==> src/rtl/led_pkg.sv <==
// Shared constants for the 7-segment scan driver: active-high hex glyphs,
// the blank segment pattern and the scan FSM state encoding.
package led_pkg;

  typedef logic [6:0] seg_t;

  // bit0 = a ... bit6 = g, 1 = segment lit
  localparam seg_t GLYPH_0 = 7'h3F;
  localparam seg_t GLYPH_1 = 7'h06;
  localparam seg_t GLYPH_2 = 7'h5B;
  localparam seg_t GLYPH_3 = 7'h4F;
  localparam seg_t GLYPH_4 = 7'h66;
  localparam seg_t GLYPH_5 = 7'h6D;
  localparam seg_t GLYPH_6 = 7'h7D;
  localparam seg_t GLYPH_7 = 7'h07;
  localparam seg_t GLYPH_8 = 7'h7F;
  localparam seg_t GLYPH_9 = 7'h6F;
  localparam seg_t GLYPH_A = 7'h77;
  localparam seg_t GLYPH_B = 7'h7C;
  localparam seg_t GLYPH_C = 7'h39;
  localparam seg_t GLYPH_D = 7'h5E;
  localparam seg_t GLYPH_E = 7'h79;
  localparam seg_t GLYPH_F = 7'h71;

  localparam seg_t SEG_OFF = 7'h00;

  localparam logic [0:0] ST_GAP   = 1'b0;
  localparam logic [0:0] ST_DRIVE = 1'b1;

endpackage

==> src/rtl/led_scan_driver_if.sv <==
// Display bus between the UART-side control logic (master) and the scan
// driver (slave): character/blank load path plus the pin-level outputs.
interface led_scan_driver_if #(
  parameter int NUM_DIGITS = 4
);
  logic                    load;
  logic [4*NUM_DIGITS-1:0] chars;
  logic [NUM_DIGITS-1:0]   blank;
  logic [6:0]              seg;
  logic [NUM_DIGITS-1:0]   an;
  logic                    frame_done;

  modport master (output load, chars, blank, input seg, an, frame_done);
  modport slave  (input load, chars, blank, output seg, an, frame_done);
endinterface

==> src/rtl/led_scan_driver_hex_to_7seg.sv <==
// Combinational hex digit to active-high 7-segment glyph decoder.
module hex_to_7seg
  import led_pkg::*;
(
  input  logic [3:0] hex_i,
  output logic [6:0] seg_o
);

  // glyph lookup
  always_comb begin
    seg_o = SEG_OFF;
    case (hex_i)
      4'h0:    seg_o = GLYPH_0;
      4'h1:    seg_o = GLYPH_1;
      4'h2:    seg_o = GLYPH_2;
      4'h3:    seg_o = GLYPH_3;
      4'h4:    seg_o = GLYPH_4;
      4'h5:    seg_o = GLYPH_5;
      4'h6:    seg_o = GLYPH_6;
      4'h7:    seg_o = GLYPH_7;
      4'h8:    seg_o = GLYPH_8;
      4'h9:    seg_o = GLYPH_9;
      4'hA:    seg_o = GLYPH_A;
      4'hB:    seg_o = GLYPH_B;
      4'hC:    seg_o = GLYPH_C;
      4'hD:    seg_o = GLYPH_D;
      4'hE:    seg_o = GLYPH_E;
      4'hF:    seg_o = GLYPH_F;
      default: seg_o = SEG_OFF;
    endcase
  end

endmodule

==> src/rtl/led_scan_driver.sv <==
// Time-multiplexed N-digit 7-segment scanner with double-buffered frame data
// and an all-off dead-time gap between digits.
module led_scan_driver
  import led_pkg::*;
#(
  parameter int NUM_DIGITS   = 4,
  parameter int DIGIT_CYCLES = 50000,
  parameter int GAP_CYCLES   = 500,
  parameter int ACTIVE_LOW   = 1
) (
  input  logic               clk,
  input  logic               reset,
  led_scan_driver_if.slave   bus
);

  localparam int MAXC = (DIGIT_CYCLES > GAP_CYCLES) ? DIGIT_CYCLES : GAP_CYCLES;
  localparam int CW   = (MAXC > 1) ? $clog2(MAXC) : 1;
  localparam int IW   = (NUM_DIGITS > 1) ? $clog2(NUM_DIGITS) : 1;

  localparam logic [CW-1:0] DIG_LAST = CW'(DIGIT_CYCLES - 1);
  localparam logic [CW-1:0] GAP_LAST = CW'(GAP_CYCLES - 1);
  localparam logic [IW-1:0] IDX_LAST = IW'(NUM_DIGITS - 1);
  localparam logic          INVERT   = (ACTIVE_LOW != 0);
  localparam logic [NUM_DIGITS-1:0] AN_PIN_OFF  = INVERT ? {NUM_DIGITS{1'b1}} : {NUM_DIGITS{1'b0}};
  localparam logic [6:0]            SEG_PIN_OFF = INVERT ? ~SEG_OFF : SEG_OFF;

  logic [0:0]              state_q, state_d;
  logic [CW-1:0]           cnt_q, cnt_d;
  logic [IW-1:0]           idx_q, idx_d;
  logic                    frame_done_q, frame_done_d;
  logic [4*NUM_DIGITS-1:0] sh_chars_q, sh_chars_d, act_chars_q, act_chars_d;
  logic [NUM_DIGITS-1:0]   sh_blank_q, sh_blank_d, act_blank_q, act_blank_d;
  logic [NUM_DIGITS-1:0]   an_q, an_d;
  logic [6:0]              seg_q, seg_d;

  logic [3:0]              digit_s;
  logic [6:0]              glyph_s;

  assign digit_s = act_chars_q[{idx_q, 2'b00} +: 4];

  hex_to_7seg u_dec (
    .hex_i (digit_s),
    .seg_o (glyph_s)
  );

  // scan sequencing: GAP -> DRIVE -> GAP, advancing the digit on each DRIVE exit
  always_comb begin
    state_d      = state_q;
    cnt_d        = cnt_q;
    idx_d        = idx_q;
    frame_done_d = 1'b0;
    case (state_q)
      ST_GAP: begin
        if (cnt_q == GAP_LAST) begin
          state_d = ST_DRIVE;
          cnt_d   = '0;
        end else begin
          cnt_d = cnt_q + CW'(1);
        end
      end
      ST_DRIVE: begin
        if (cnt_q == DIG_LAST) begin
          state_d = ST_GAP;
          cnt_d   = '0;
          if (idx_q == IDX_LAST) begin
            idx_d        = '0;
            frame_done_d = 1'b1;
          end else begin
            idx_d = idx_q + IW'(1);
          end
        end else begin
          cnt_d = cnt_q + CW'(1);
        end
      end
      default: begin
        state_d = ST_GAP;
        cnt_d   = '0;
        idx_d   = '0;
      end
    endcase
  end

  // a load coinciding with the frame boundary skips the shadow stage
  always_comb begin
    if (bus.load) begin
      sh_chars_d = bus.chars;
      sh_blank_d = bus.blank;
    end else begin
      sh_chars_d = sh_chars_q;
      sh_blank_d = sh_blank_q;
    end
    if (frame_done_q) begin
      act_chars_d = sh_chars_d;
      act_blank_d = sh_blank_d;
    end else begin
      act_chars_d = act_chars_q;
      act_blank_d = act_blank_q;
    end
  end

  // pin values for the current state, polarity applied last
  always_comb begin
    logic [NUM_DIGITS-1:0] an_hi;
    logic [6:0]            seg_hi;
    an_hi  = '0;
    seg_hi = SEG_OFF;
    if (state_q == ST_DRIVE) begin
      an_hi = NUM_DIGITS'(1) << idx_q;
      if (act_blank_q[idx_q]) begin
        seg_hi = SEG_OFF;
      end else begin
        seg_hi = glyph_s;
      end
    end else begin
      an_hi  = '0;
      seg_hi = SEG_OFF;
    end
    an_d  = INVERT ? ~an_hi  : an_hi;
    seg_d = INVERT ? ~seg_hi : seg_hi;
  end

  // state, buffers and output registers
  always_ff @(posedge clk) begin
    if (reset) begin
      state_q      <= ST_GAP;
      cnt_q        <= '0;
      idx_q        <= '0;
      frame_done_q <= 1'b0;
      sh_chars_q   <= '0;
      sh_blank_q   <= '1;
      act_chars_q  <= '0;
      act_blank_q  <= '1;
      an_q         <= AN_PIN_OFF;
      seg_q        <= SEG_PIN_OFF;
    end else begin
      state_q      <= state_d;
      cnt_q        <= cnt_d;
      idx_q        <= idx_d;
      frame_done_q <= frame_done_d;
      sh_chars_q   <= sh_chars_d;
      sh_blank_q   <= sh_blank_d;
      act_chars_q  <= act_chars_d;
      act_blank_q  <= act_blank_d;
      an_q         <= an_d;
      seg_q        <= seg_d;
    end
  end

  assign bus.an         = an_q;
  assign bus.seg        = seg_q;
  assign bus.frame_done = frame_done_q;

endmodule
==> src/flat_wrapper.sv <==
// flat-port wrapper written by rule: the top's interface ports become plain ports
module led_scan_driver_flat import led_pkg::*;
#(
  parameter int NUM_DIGITS   = 4,
  parameter int DIGIT_CYCLES = 50000,
  parameter int GAP_CYCLES   = 500,
  parameter int ACTIVE_LOW   = 1
)
  (clk, reset, bus_load, bus_chars, bus_blank, bus_seg, bus_an, bus_frame_done);
  led_scan_driver_if #(.NUM_DIGITS(NUM_DIGITS)) bus_i ();
  input  logic clk;
  input  logic reset;
  input wire logic [$bits(bus_i.load)-1:0] bus_load;
  input wire logic [$bits(bus_i.chars)-1:0] bus_chars;
  input wire logic [$bits(bus_i.blank)-1:0] bus_blank;
  output wire logic [$bits(bus_i.seg)-1:0] bus_seg;
  output wire logic [$bits(bus_i.an)-1:0] bus_an;
  output wire logic [$bits(bus_i.frame_done)-1:0] bus_frame_done;
  assign bus_i.load = bus_load;
  assign bus_i.chars = bus_chars;
  assign bus_i.blank = bus_blank;
  assign bus_seg = bus_i.seg;
  assign bus_an = bus_i.an;
  assign bus_frame_done = bus_i.frame_done;
  led_scan_driver #(.NUM_DIGITS(NUM_DIGITS), .DIGIT_CYCLES(DIGIT_CYCLES), .GAP_CYCLES(GAP_CYCLES), .ACTIVE_LOW(ACTIVE_LOW)) u_core (.clk(clk), .reset(reset), .bus(bus_i));
endmodule
==> config.mk <==
export PLATFORM = asap7
export DESIGN_NAME = led_scan_driver_flat
export DESIGN_NICKNAME = d
export VERILOG_FILES = /design/src/rtl/led_pkg.sv /design/src/rtl/led_scan_driver_if.sv /design/src/rtl/led_scan_driver_hex_to_7seg.sv /design/src/rtl/led_scan_driver.sv /design/src/flat_wrapper.sv
export SDC_FILE = /design/constraint.sdc
export NUM_CORES = 1
export LEC_CHECK = 0
export BUFFER_PORTS_ARGS = -buffer_cell BUFx2_ASAP7_75t_R
export CORE_MARGIN = 1
export CORE_UTILIZATION = 53
export CORNER = TC
export CTS_CLUSTER_SIZE = 16
export DETAILED_ROUTE_END_ITERATION = 12
export PLACE_DENSITY = 0.84
export SETUP_SLACK_MARGIN = 5.0
export SYNTH_ARGS = -nofsm -noshare
export SYNTH_HDL_FRONTEND = slang
export SYNTH_SLANG_ARGS = --single-unit
==> constraint.sdc <==
# times in ps, capacitances in fF
create_clock -name clk -period 310 [get_ports clk]
set_input_delay 31 -clock clk [delete_from_list [all_inputs] [get_ports clk]]
set_output_delay 31 -clock clk [all_outputs]
set_load 2 [all_outputs]
==> results of run 1 <==
per-stage QoR:
stage	total power [W]	cell area (um2)	util [%]
3_3_place_gp	0.000321	52.8	58.8
2_1_floorplan	0.000314	48.7	-
4_1_cts	0.000534	56.6	63.0
3_5_place_dp	0.000321	52.8	58.8
6_report	0.000532	56.7	63.1
5_1_grt	0.000544	56.7	63.1
worst max-delay path: cells and delay by family, from the launching register on:
family | cells | cell delay [ps]
simple gates | 4 | 178
flops | 1 | 73
xor+xnor | 1 | 38
report_power, final:
group / internal, W / switching [W]
combinational: 0.0000189 / 0.0000186
sequential: 0.000274 / 0.00000272
clock: 0.000115 / 0.000102
total: 0.000408 / 0.000124
sequential cells by signal, indices dropped and copies added (netlist names):
register	flops
u_core.act_blank_q	4
u_core.act_chars_q	16
u_core.bus.an	4
u_core.bus.frame_done	1
u_core.bus.seg	7
u_core.cnt_q	16
u_core.idx_q	2
u_core.sh_blank_q	4
u_core.sh_chars_q	16
u_core.state_q	1
final cells by class:
cell class	instances	area, um2
tap	70	2.04
sequential	71	20.7
timing repair buffer	66	5.03
multi-input combinational	237	25.4
inverter	28	1.22
fill	455	33.1
clock inverter	3	0.510
clock buffer	13	1.81
per-layer routing:
layer  GRT usage (%)  wire length (um)  up-vias  part of all wire (%)
M1                 -                 -     1327                     -
M2              14.9               297     1626                    41
M3              13.4               354      118                    49
M4              3.27                57       19                   7.9
M5              2.06                15        0                   2.1
M6                 0                 0        0                     0
M7                 0                 0        -                     0
synthesized netlist by cell type:
cell,n
OA222x2,1
AO211x2,5
AND5x1,1
AND2x4,1
OA21x2,18
DFFHQNx1,71
XNOR2x2,3
AOI211x1,20
AND3x1,16
OA211x2,8
AO221x1,2
AOI22x1,2
NAND2x1,42
AND4x1,2
OR3x1,8
AO22x1,1
NOR2x1,25
OA22x2,1
OR2x2,15
OR5x1,3
XOR2x2,2
AO31x2,2
AO21x1,11
AND2x2,28
BUFx2,17
OR4x1,13
INVx1,28
BUFx3,1
MAJx2,1
AOI21x1,3
OAI21x1,3
final timing paths:
| kind | to | depth (start not counted) |
|---|---|---|
| max | u_core.cnt_q[15] | 5 |
| min | u_core.state_q | 3 |
| max reg2reg | u_core.cnt_q[15] | 5 |
| min reg2reg | u_core.act_chars_q[6] | 2 |
cells by family after synthesis:
group	Yosys count	share of synthesized area, %
buffers and inverters	46	5.24
flip-flops	71	42.6
AO/OA/AOI/OAI	77	21.8
adder cells (fa/ha/maj)	1	0.270
XOR/XNOR	5	1.65
AND/OR/NAND/NOR	154	28.5
timing repair:
action | CTS | global route
setup buffers | 0 | 1
hold endpoints to repair | 22 | 1
hold buffers | 20 | 1
endpoints found under the setup margin | 0 | 1
==> summary.md, run 1 <==
| Metric | Value |
|---|---|
| Routed len/inst | `roughly 1.5 um` |
| Slew HR | `a little over half` |
| Critical path's most frequent cell | `OR5x1` |
| Synth cell types | `31` |
| Worst-Skew Late Latency | `66 ps` |
| CP required | `~360 ps` |
| Fin. Hold Viols | `0` |
| CP cell instances | `OR5x1 > OR4x1 > OR5x1 > XOR2x2 > AND2x4` |
| DR iter-0 viols | `75` |
| # rows | `35` |
| H-tree levels | `3` |
| Die area | `134 um2` |
| Synth top area share | `a little over two fifths` |
| Pin count of the biggest net entering global routing | `40` |
| Min-delay src | `reset` |
| Resized Gates After CTS | `0` |
| Seq/Total Area, Yosys | `between 40 and 50%` |
| Die Ht | `11.6 um` |
| GR Overflow Total | `0` |
| Routed WL | `about 730 um` |
| Reg2reg setup slack | `just over 10 ps` |
| Inst Count DP | `between 400 and 500` |
| DRC viols | `0` |
| Antenna cell count | `0` |
| Yosys top cell by area | `DFFHQNx1` |
| Mean Syn Cell Area | `between 0.1 and 0.15 um2` |
| Proportion of layout cells with a drive suffix above 1 | `between 30% and 40%` |
| Crit path time final | `300 ps` |
| CP startpoint | `u_core.cnt_q[1]` |
| Period utilisation layout | `between 90% and 100%` |
| Final worst slack | `slightly above 10 ps` |
| Core box area | `89.8 um2` |
| PortBufs | `34` |
| Setup TNS | `0 ps` |
| IO Pins | `35` |
| Slowest stage delay, CP | `73 ps` |
| DRT antenna net count | `0` |
| First-pass GRT wire length | `1240 um` |
| Final setup vio count | `0` |
| Top cells by area, synth | `DFFHQNx1, NAND2x1, AOI211x1, AND2x2, NOR2x1` |
| Post-Syn Instances | `354` |
| DP HPWL | `around 530 um` |
| Worst hold path type | `input port to flip-flop` |
| CTS Buf Count | `9` |
| Total Routing Usage GR | `around 7%` |
| DP Worst Slack | `about 18 ps` |
| Slowest-stage cell, CP | `DFFHQNx1` |
| Worst endpoint data arrival time | `354 ps` |
| Fin cells | `between 400 and 500` |
| Actual slew at the worst max-slew pin | `between 100 and 150 ps` |
| Via count | `slightly above 3000` |
| Max FO, Critical Path | `6` |
| Critical path launch point type | `flip-flop` |
| Clock slew at reported path FFs | `~37 ps` |
| Final Wtd Congestion | `~0.56` |
| Clk sinks | `just over 70` |
| Initial Utilization | `54.2%` |
| Most common cell after layout, fill and taps aside | `DFFHQNx1` |
| Critical path endpoint category | `flip-flop` |
| Layout area overhead | `16.6%` |
| Syn Std Cell Area | `between 40 and 50 um2` |
| Post-synthesis register bit count | `71` |
| Max-Cap Viols | `0` |
| Clock buffer depth | `2` |
| Most frequent cells in the layout | `DFFHQNx1, BUFx2, NAND2x1` |
| Vias in the first global route | `2949` |
| Vias per cell | `6.33` |
| Hold slack | `roughly 5.2 ps` |
| Fmax | `~3300 MHz` |
| Final Skew | `between 7 and 8 ps` |
| Maximum VDD drop | `approximately 4.7 mV` |
| Syn Nets | `approximately 380` |
| Cell Pwr Density | `9380 nW/um2` |
| Chip width | `around 12 um` |
| CTS root buf | `BUFx2` |
| Yosys warning total | `1` |
| CP Class | `flip-flop to flip-flop` |
| Nets | `between 400 and 500` |
| Slew Viols, Final | `0` |
| CTS tree | `built` |
| R2R Path Start | `u_core.cnt_q[1]` |
| DRT Pass-1 Iters | `3` |
| RSZ-0062 raised after global routing | `no` |
| Status | `finished, final reports clean` |
| Static Leak | `between 50 and 60 nW` |
Note: power is estimated with default switching activity, not from simulation.
==> inputs of run 2 (changes only) <==
--- a/config.mk
+++ b/config.mk
@@ -7,11 +7,11 @@
 export LEC_CHECK = 0
 export BUFFER_PORTS_ARGS = -buffer_cell BUFx2_ASAP7_75t_R
 export CORE_MARGIN = 1
-export CORE_UTILIZATION = 53
+export CORE_UTILIZATION = 41
 export CORNER = TC
 export CTS_CLUSTER_SIZE = 16
 export DETAILED_ROUTE_END_ITERATION = 12
-export PLACE_DENSITY = 0.84
+export PLACE_DENSITY = 0.7
 export SETUP_SLACK_MARGIN = 5.0
 export SYNTH_ARGS = -nofsm -noshare
 export SYNTH_HDL_FRONTEND = slang
==> summary.md, run 2 (synthesized netlist as in run 1, its figures left out) <==
| Metric | Value |
|---|---|
| Status | `finished, final reports clean` |
| Total Routing Usage GR | `5.71% (-1.1 points)` |
| Vias per cell | `6.17 (-2.5%)` |
| FILL cells | `607 (+33%)` |
| Actual slew at the worst max-slew pin | `161 ps (+13.0 ps)` |
| R2R Path Start | `u_core.cnt_q[1]` |
| WHS Path Cells | `4 (+1)` |
| Hold Path End | `u_core.sh_chars_q[12]` |
| Maximum VDD drop | `4.36 mV (-7.0%)` |
| Final Skew | `4.62 ps (-2.90 ps)` |
| Antenna cell count | `0 (unchanged)` |
| Worst-Skew Late Latency | `63 ps (-2 ps)` |
| CTS tree | `built` |
| R2r worst-path depth | `5 (unchanged)` |
| Most frequent cells in the layout | `DFFHQNx1, NAND2x1, BUFx2` |
| DRT Pass-1 Iters | `4 (+1)` |
| Proportion of layout cells with a drive suffix above 1 | `37.1% (-2.9 points)` |
| Largest regs | `u_core.act_chars_q (16), u_core.cnt_q (16), u_core.sh_chars_q (16)` |
| Setup TNS | `0 ps (unchanged)` |
| Pin count of the biggest net entering global routing | `47 (+18%)` |
| Chip width | `12.9 um (+11%)` |
| CTS Buf Count | `9 (unchanged)` |
| Final Wtd Congestion | `0.563 (+1.2%)` |
| DR iter-0 viols | `70 (-6.7%)` |
| Die area | `166 um2 (+24%)` |
| Initial Utilization | `41.5% (-13 points)` |
| RSZ-0062 raised after global routing | `no` |
| Resized Gates After CTS | `0 (unchanged)` |
| CTS root buf | `BUFx4` |
| Critical path launch point type | `flip-flop` |
| Routed WL | `730 um (+0.69%)` |
| Routed wl M4 | `55 um (-3.5%)` |
| Max-Cap Viols | `0 (unchanged)` |
| DR WL M3 | `319 um (-9.9%)` |
| GR Overflow Total | `0 (unchanged)` |
| Fin cells | `479 (-1.8%)` |
| PortBufs | `34 (unchanged)` |
| Die Ht | `12.9 um (+11%)` |
| Slew Viols, Final | `0 (unchanged)` |
| Min-delay src | `bus_chars[12]` |
| Layout area overhead | `13.9%` |
| Vias in the first global route | `2878 (-2.4%)` |
| H-tree levels | `3 (unchanged)` |
| Clk sinks | `71 (unchanged)` |
| Critical path endpoint category | `flip-flop` |
| Cell Pwr Density | `9670 nW/um2 (+3.1%)` |
| RR Endpoint | `u_core.cnt_q[15]` |
| Top Layer Used | `M5` |
| DRT antenna net count | `0 (unchanged)` |
| DRC viols | `0 (unchanged)` |
| DP HPWL | `530 um (+0.86%)` |
| Clock buffer depth | `2 (unchanged)` |
| Core box area | `117 um2 (+31%)` |
| Routed len/inst | `1.52 um (+2.6%)` |
| Hold slack | `3.85 ps (-1.35 ps)` |
| Static Leak | `50.7 nW (-2.3%)` |
| Fmax | `3390 MHz (+1.7%)` |
| Inst Count DP | `461 (+2.4%)` |
| Reg2reg setup slack | `15 ps (+5 ps)` |
| Slew HR | `49.8% (-4.1 points)` |
| CP Class | `flip-flop to flip-flop` |
| Wl on M2 | `337 um (+13%)` |
| CP required | `365 ps (about the same)` |
| Final setup vio count | `0 (unchanged)` |
| First-pass GRT wire length | `1250 um (+0.40%)` |
| Crit path time final | `295 ps (-5.07 ps)` |
| Hold_buf cts | `2 (-90%)` |
| Max FO, Critical Path | `6 (unchanged)` |
| Worst hold path type | `input port to flip-flop` |
| # rows | `40 (+14%)` |
| Nets | `417 (-4.4%)` |
| Clock slew at reported path FFs | `23 ps (-13 ps)` |
| Period utilisation layout | `95.0% (-1.6 points)` |
| IO Pins | `35 (unchanged)` |
| Worst endpoint data arrival time | `350 ps (-4 ps)` |
| Via count | `2957 (-4.3%)` |
| Post CTS Setup Buffer Count | `0 (unchanged)` |
| Fin. Hold Viols | `0 (unchanged)` |
| Most common cell after layout, fill and taps aside | `DFFHQNx1` |
run 2: cell count changes in the layout (fill, tap and decap cells not counted), sizes merged:
cell     before  now
INV          30   28
CKINVDC       1    0
BUF          79   63
run 2: report_power, final:
group          total [W]  switching (W)  internal [W]  leakage [nW]
Combinational  0.0000328      0.0000174     0.0000154          32.2
Sequential      0.000278     0.00000275      0.000275          15.6
Clock           0.000226      0.0000918      0.000134          2.92
Total           0.000536       0.000112      0.000424          50.7
run 2: layout make-up:
type                    count  area (um2)  share of cell area, %
multi-input cells         237        25.4                   45.8
flip-flops and latches     71        20.7                   37.3
repair buffers             47        3.59                   6.47
well taps                  80        2.33                   4.21
clock buffers              16        2.19                   3.95
inverters                  28        1.22                   2.21
run 2: how the worst max path moves through the flow:
stage	start	endpoint	cells after the start
floorplan	u_core.cnt_q[1]	u_core.cnt_q[15]	5
global placement	u_core.cnt_q[1]	u_core.cnt_q[15]	5
detailed placement	u_core.cnt_q[1]	u_core.cnt_q[15]	5
CTS	u_core.cnt_q[1]	u_core.cnt_q[15]	5
global route	u_core.cnt_q[1]	u_core.cnt_q[15]	5
finish	u_core.cnt_q[1]	u_core.cnt_q[15]	5
run 2: per-layer routing:
| metal | global-route usage (%) | vias up |
|---|---|---|
| M7 | 0 | - |
| M6 | 0 | 0 |
| M5 | 2.26 | 0 |
| M4 | 2.72 | 22 |
| M3 | 10.0 | 101 |
| M2 | 13.3 | 1545 |
| M1 | - | 1289 |
run 2: stage by stage:
step	setup WS, ps	cell area [um2]	power (W)	util (%)
2_1_floorplan	11.2	48.7	0.000314	-
3_3_place_gp	20.8	53.1	0.000321	45.3
3_5_place_dp	17.5	53.1	0.000321	45.3
4_1_cts	15.7	55.4	0.000540	47.3
5_1_grt	9.28	55.4	0.000550	47.3
6_report	15.4	55.4	0.000536	47.3
run 2: worst max-delay path, cell delays in order, from the launching register on:
cell      delay [ps]
DFFHQNx1          70
OR5x1             55
OR4x1             55
OR5x1             50
XOR2x2            38
AND2x4            18
==> inputs of run 3 (changes only) <==
--- a/config.mk
+++ b/config.mk
@@ -15,4 +15,6 @@
 export SETUP_SLACK_MARGIN = 5.0
 export SYNTH_ARGS = -nofsm -noshare
 export SYNTH_HDL_FRONTEND = slang
+export SYNTH_HIERARCHICAL = 1
+export SYNTH_MINIMUM_KEEP_SIZE = 0
 export SYNTH_SLANG_ARGS = --single-unit
==> summary.md, run 3 <==
| Metric | Value |
|---|---|
| DRC viols | `0 (unchanged)` |
| Worst hold path type | `input port to flip-flop` |
| Syn Nets | `387 (+2.7%)` |
| Most common cell in the netlist | `DFFHQNx1` |
| Post-Syn Instances | `364 (+2.8%)` |
| DRT Pass-1 Iters | `2 (-2)` |
| Fmax | `3390 MHz (-0.13%)` |
| Initial Utilization | `41.7% (+0.24 points)` |
| Die area | `168 um2 (+0.92%)` |
| Reg2reg setup slack | `15 ps (about the same)` |
| CTS root buf | `BUFx4` |
| Slew HR | `64.5% (+15 points)` |
| Hold Path End | `u_core/sh_chars_q[1]` |
| Max FO, Critical Path | `15 (+9)` |
| Post-synthesis async set-or-reset flop share | `0% (unchanged)` |
| Syn Std Cell Area | `49.2 um2 (+1.1%)` |
| Cell Pwr Density | `9140 nW/um2 (-5.5%)` |
| H-tree levels | `3 (unchanged)` |
| R2R Path Start | `u_core/idx_q[0]` |
| Period utilisation layout | `95.2% (+0.12 points)` |
| Clk sinks | `71 (unchanged)` |
| Worst endpoint data arrival time | `343 ps (-7 ps)` |
| Pin count of the biggest net entering global routing | `42 (-11%)` |
| Total Routing Usage GR | `5.88% (+0.17 points)` |
| Top cells by area, synth | `DFFHQNx1, NAND2x1, AOI211x1, NOR2x1, OA21x2` |
| Vias in the first global route | `2879 (+0.035%)` |
| Vias per cell | `6.36 (+3.1%)` |
| Proportion of layout cells with a drive suffix above 1 | `38.8% (+1.7 points)` |
| Hold slack | `4.75 ps (+0.898 ps)` |
| Most frequent cells in the layout | `DFFHQNx1, NAND2x1, BUFx2` |
| CP Class | `flip-flop to flip-flop` |
| Slew Viols, Final | `0 (unchanged)` |
| Status | `finished, final reports clean` |
| Routed wl M4 | `57 um (+3.6%)` |
| Setup TNS | `0 ps (unchanged)` |
| Min-delay src | `bus_chars[1]` |
| DRT antenna net count | `0 (unchanged)` |
| Actual slew at the worst max-slew pin | `114 ps (-46.9 ps)` |
| Yosys warning total | `34 (+33)` |
| GR Overflow Total | `0 (unchanged)` |
| R2r worst-path depth | `8 (+3)` |
| Critical path's top delay family | `compound AO/OA/AOI/OAI gates` |
| DP HPWL | `557 um (+5.2%)` |
| Die Ht | `13.0 um (+0.46%)` |
| Static Leak | `52.3 nW (+3.2%)` |
| Clock buffer depth | `2 (unchanged)` |
| FILL cells | `562 (-7.4%)` |
| Yosys top cell by area | `DFFHQNx1` |
| Largest regs | `u_core/act_chars_q (16), u_core/cnt_q (16), u_core/sh_chars_q (16)` |
| Main flop type after synthesis | `DFFHQNx1` |
| Synth cell types | `31 (unchanged)` |
| Wl on M2 | `340 um (+0.89%)` |
| Total power draw | `0.000510 W (-4.9%)` |
| Post-synthesis register bit count | `71 (unchanged)` |
| Routed len/inst | `1.57 um (+3.2%)` |
| Core box area | `118 um2 (+0.50%)` |
| Top cells by count, synth | `DFFHQNx1, NAND2x1, INVx1` |
| Routed WL | `771 um (+5.6%)` |
| Post-route design area | `55.8 um2 (+0.63%)` |
| Slowest-stage cell, CP | `DFFHQNx1` |
| # rows | `40 (unchanged)` |
| PortBufs | `34 (unchanged)` |
| Maximum VDD drop | `3.06 mV (-30%)` |
| RR Endpoint | `u_core/bus.seg[1]` |
| CP cell instances | `BUFx6f > NAND2x1 > OA211x2 > AO21x2 > BUFx6f > OR4x1 > OA211x2 > NAND2x1` |
| CP required | `358 ps (-8 ps)` |
| Seq/Total Area, Yosys | `42.1% (-0.45 points)` |
| DR iter-0 viols | `63 (-10%)` |
| Final Wtd Congestion | `0.523 (-7.1%)` |
| Nets | `428 (+2.6%)` |
| Slowest stage delay, CP | `61 ps (-9 ps)` |
| Layout area overhead | `13.4%` |
| Most common cell after layout, fill and taps aside | `DFFHQNx1` |
| DR WL M3 | `357 um (+12%)` |
| RSZ-0062 raised after global routing | `no` |
| Synth top area share | `42.1% (-0.45 points)` |
| Fin. Hold Viols | `0 (unchanged)` |
| Crit path time final | `295 ps (+0.372 ps)` |
| Chip width | `13.0 um (+0.46%)` |
| Buf+Inv Stages, Crit Path | `2 (+2)` |
| WHS Path Cells | `4 (unchanged)` |
| Antenna cell count | `0 (unchanged)` |
| Max-Cap Viols | `0 (unchanged)` |
| Crit path depth | `8 (+3)` |
| Final setup vio count | `0 (unchanged)` |
| Clock slew at reported path FFs | `23 ps (about the same)` |
| Worst-Skew Late Latency | `62 ps (about the same)` |
| CTS Buf Count | `9 (unchanged)` |
| First-pass GRT wire length | `1290 um (+3.5%)` |
| IO Pins | `35 (unchanged)` |
| CTS tree | `built` |
| Mean Syn Cell Area | `0.135 um2 (-1.7%)` |
| Critical path launch point type | `flip-flop` |
| Critical path endpoint category | `flip-flop` |
| Final Skew | `4.68 ps (+0.0602 ps)` |
| Via count | `3118 (+5.4%)` |
| DP Area | `53.6 um2 (+0.96%)` |
| Hold_buf cts | `0 (-2)` |
## run 3: changes by cell type after synthesis, moves of 4 or more
cell and delta:
AND3x1 -7, OR3x1 +7, AND4x1 +4, AO211x2 -4, OA211x2 +5, AND2x2 -7
BUFx6f +4, OAI21x1 +9
## run 3: logic make-up after synthesis
logic type | after synthesis | share of synthesized area, %
AOI/OAI and AO/OA | 82 | 21.1
xor gates and xnor gates | 5 | 1.63
adders and majority gates | 1 | 0.267
buffers and inverters | 54 | 6.97
DFF | 71 | 42.1
and+or+nand+nor | 151 | 27.9
## run 3: worst max path at each step
stage / slack (ps) / startpoint / endpoint
6_report: 15 / u_core/idx_q[0] / u_core/bus.seg[1]
5_1_grt: 7 / u_core/idx_q[0] / u_core/bus.seg[4]
4_1_cts: 9 / u_core/idx_q[0] / u_core/bus.seg[0]
3_5_place_dp: 7 / u_core/idx_q[0] / u_core/bus.seg[0]
3_3_place_gp: 12 / u_core/idx_q[0] / u_core/bus.seg[0]
2_1_floorplan: 7 / u_core/idx_q[0] / u_core/bus.seg[0]
## run 3: per-stage QoR
| stage | cells | utilization [%] | setup WS [ps] |
|---|---|---|---|
| finish | 490 | 47.4 | 15.0 |
| global route | 490 | 47.4 | 6.80 |
| CTS | 488 | 47.2 | 9.37 |
| detailed placement | 471 | 45.5 | 6.71 |
| global placement | 471 | 45.5 | 12.1 |
| floorplan | 364 | - | 7.29 |
## run 3: tightest hold or removal path, delay by kind of cell
family	cells	cell delay [ps]
compound gates	1	19
simple gates	2	17
buf+inv	1	15
## run 3: cell type report
type | count | area (um2) | area share, %
multi-input cells | 239 | 25.1 | 45.0
clock buffers | 15 | 1.79 | 3.21
flip-flops and latches | 71 | 20.7 | 37.1
well taps | 80 | 2.33 | 4.18
clock inverters | 1 | 0.0729 | 0.131
repair buffers | 54 | 4.40 | 7.89
inverters | 30 | 1.39 | 2.48
## run 3: power breakdown
group / internal (W) / switching [W] / total (W)
combinational: 0.0000164 / 0.0000188 / 0.0000352
sequential: 0.000275 / 0.00000182 / 0.000277
clock: 0.000106 / 0.0000922 / 0.000198
total: 0.000397 / 0.000113 / 0.000510
## run 3: layer usage
| layer | global-route usage (%) | part of all wire, % | vias to the layer above |
|---|---|---|---|
| M6 | 0 | 0 | 0 |
| M4 | 2.56 | 7.4 | 22 |
| M2 | 13.8 | 44 | 1659 |
| M1 | - | - | 1318 |
| M7 | 0 | 0 | - |
| M5 | 1.88 | 2.1 | 0 |
| M3 | 10.8 | 46 | 119 |
## run 3: timing repair
item	CTS	global route
setup buffers	1	2
endpoints found under the setup margin	2	2
pin swaps	0	0
gates resized for setup	0	3
gates cloned	0	0
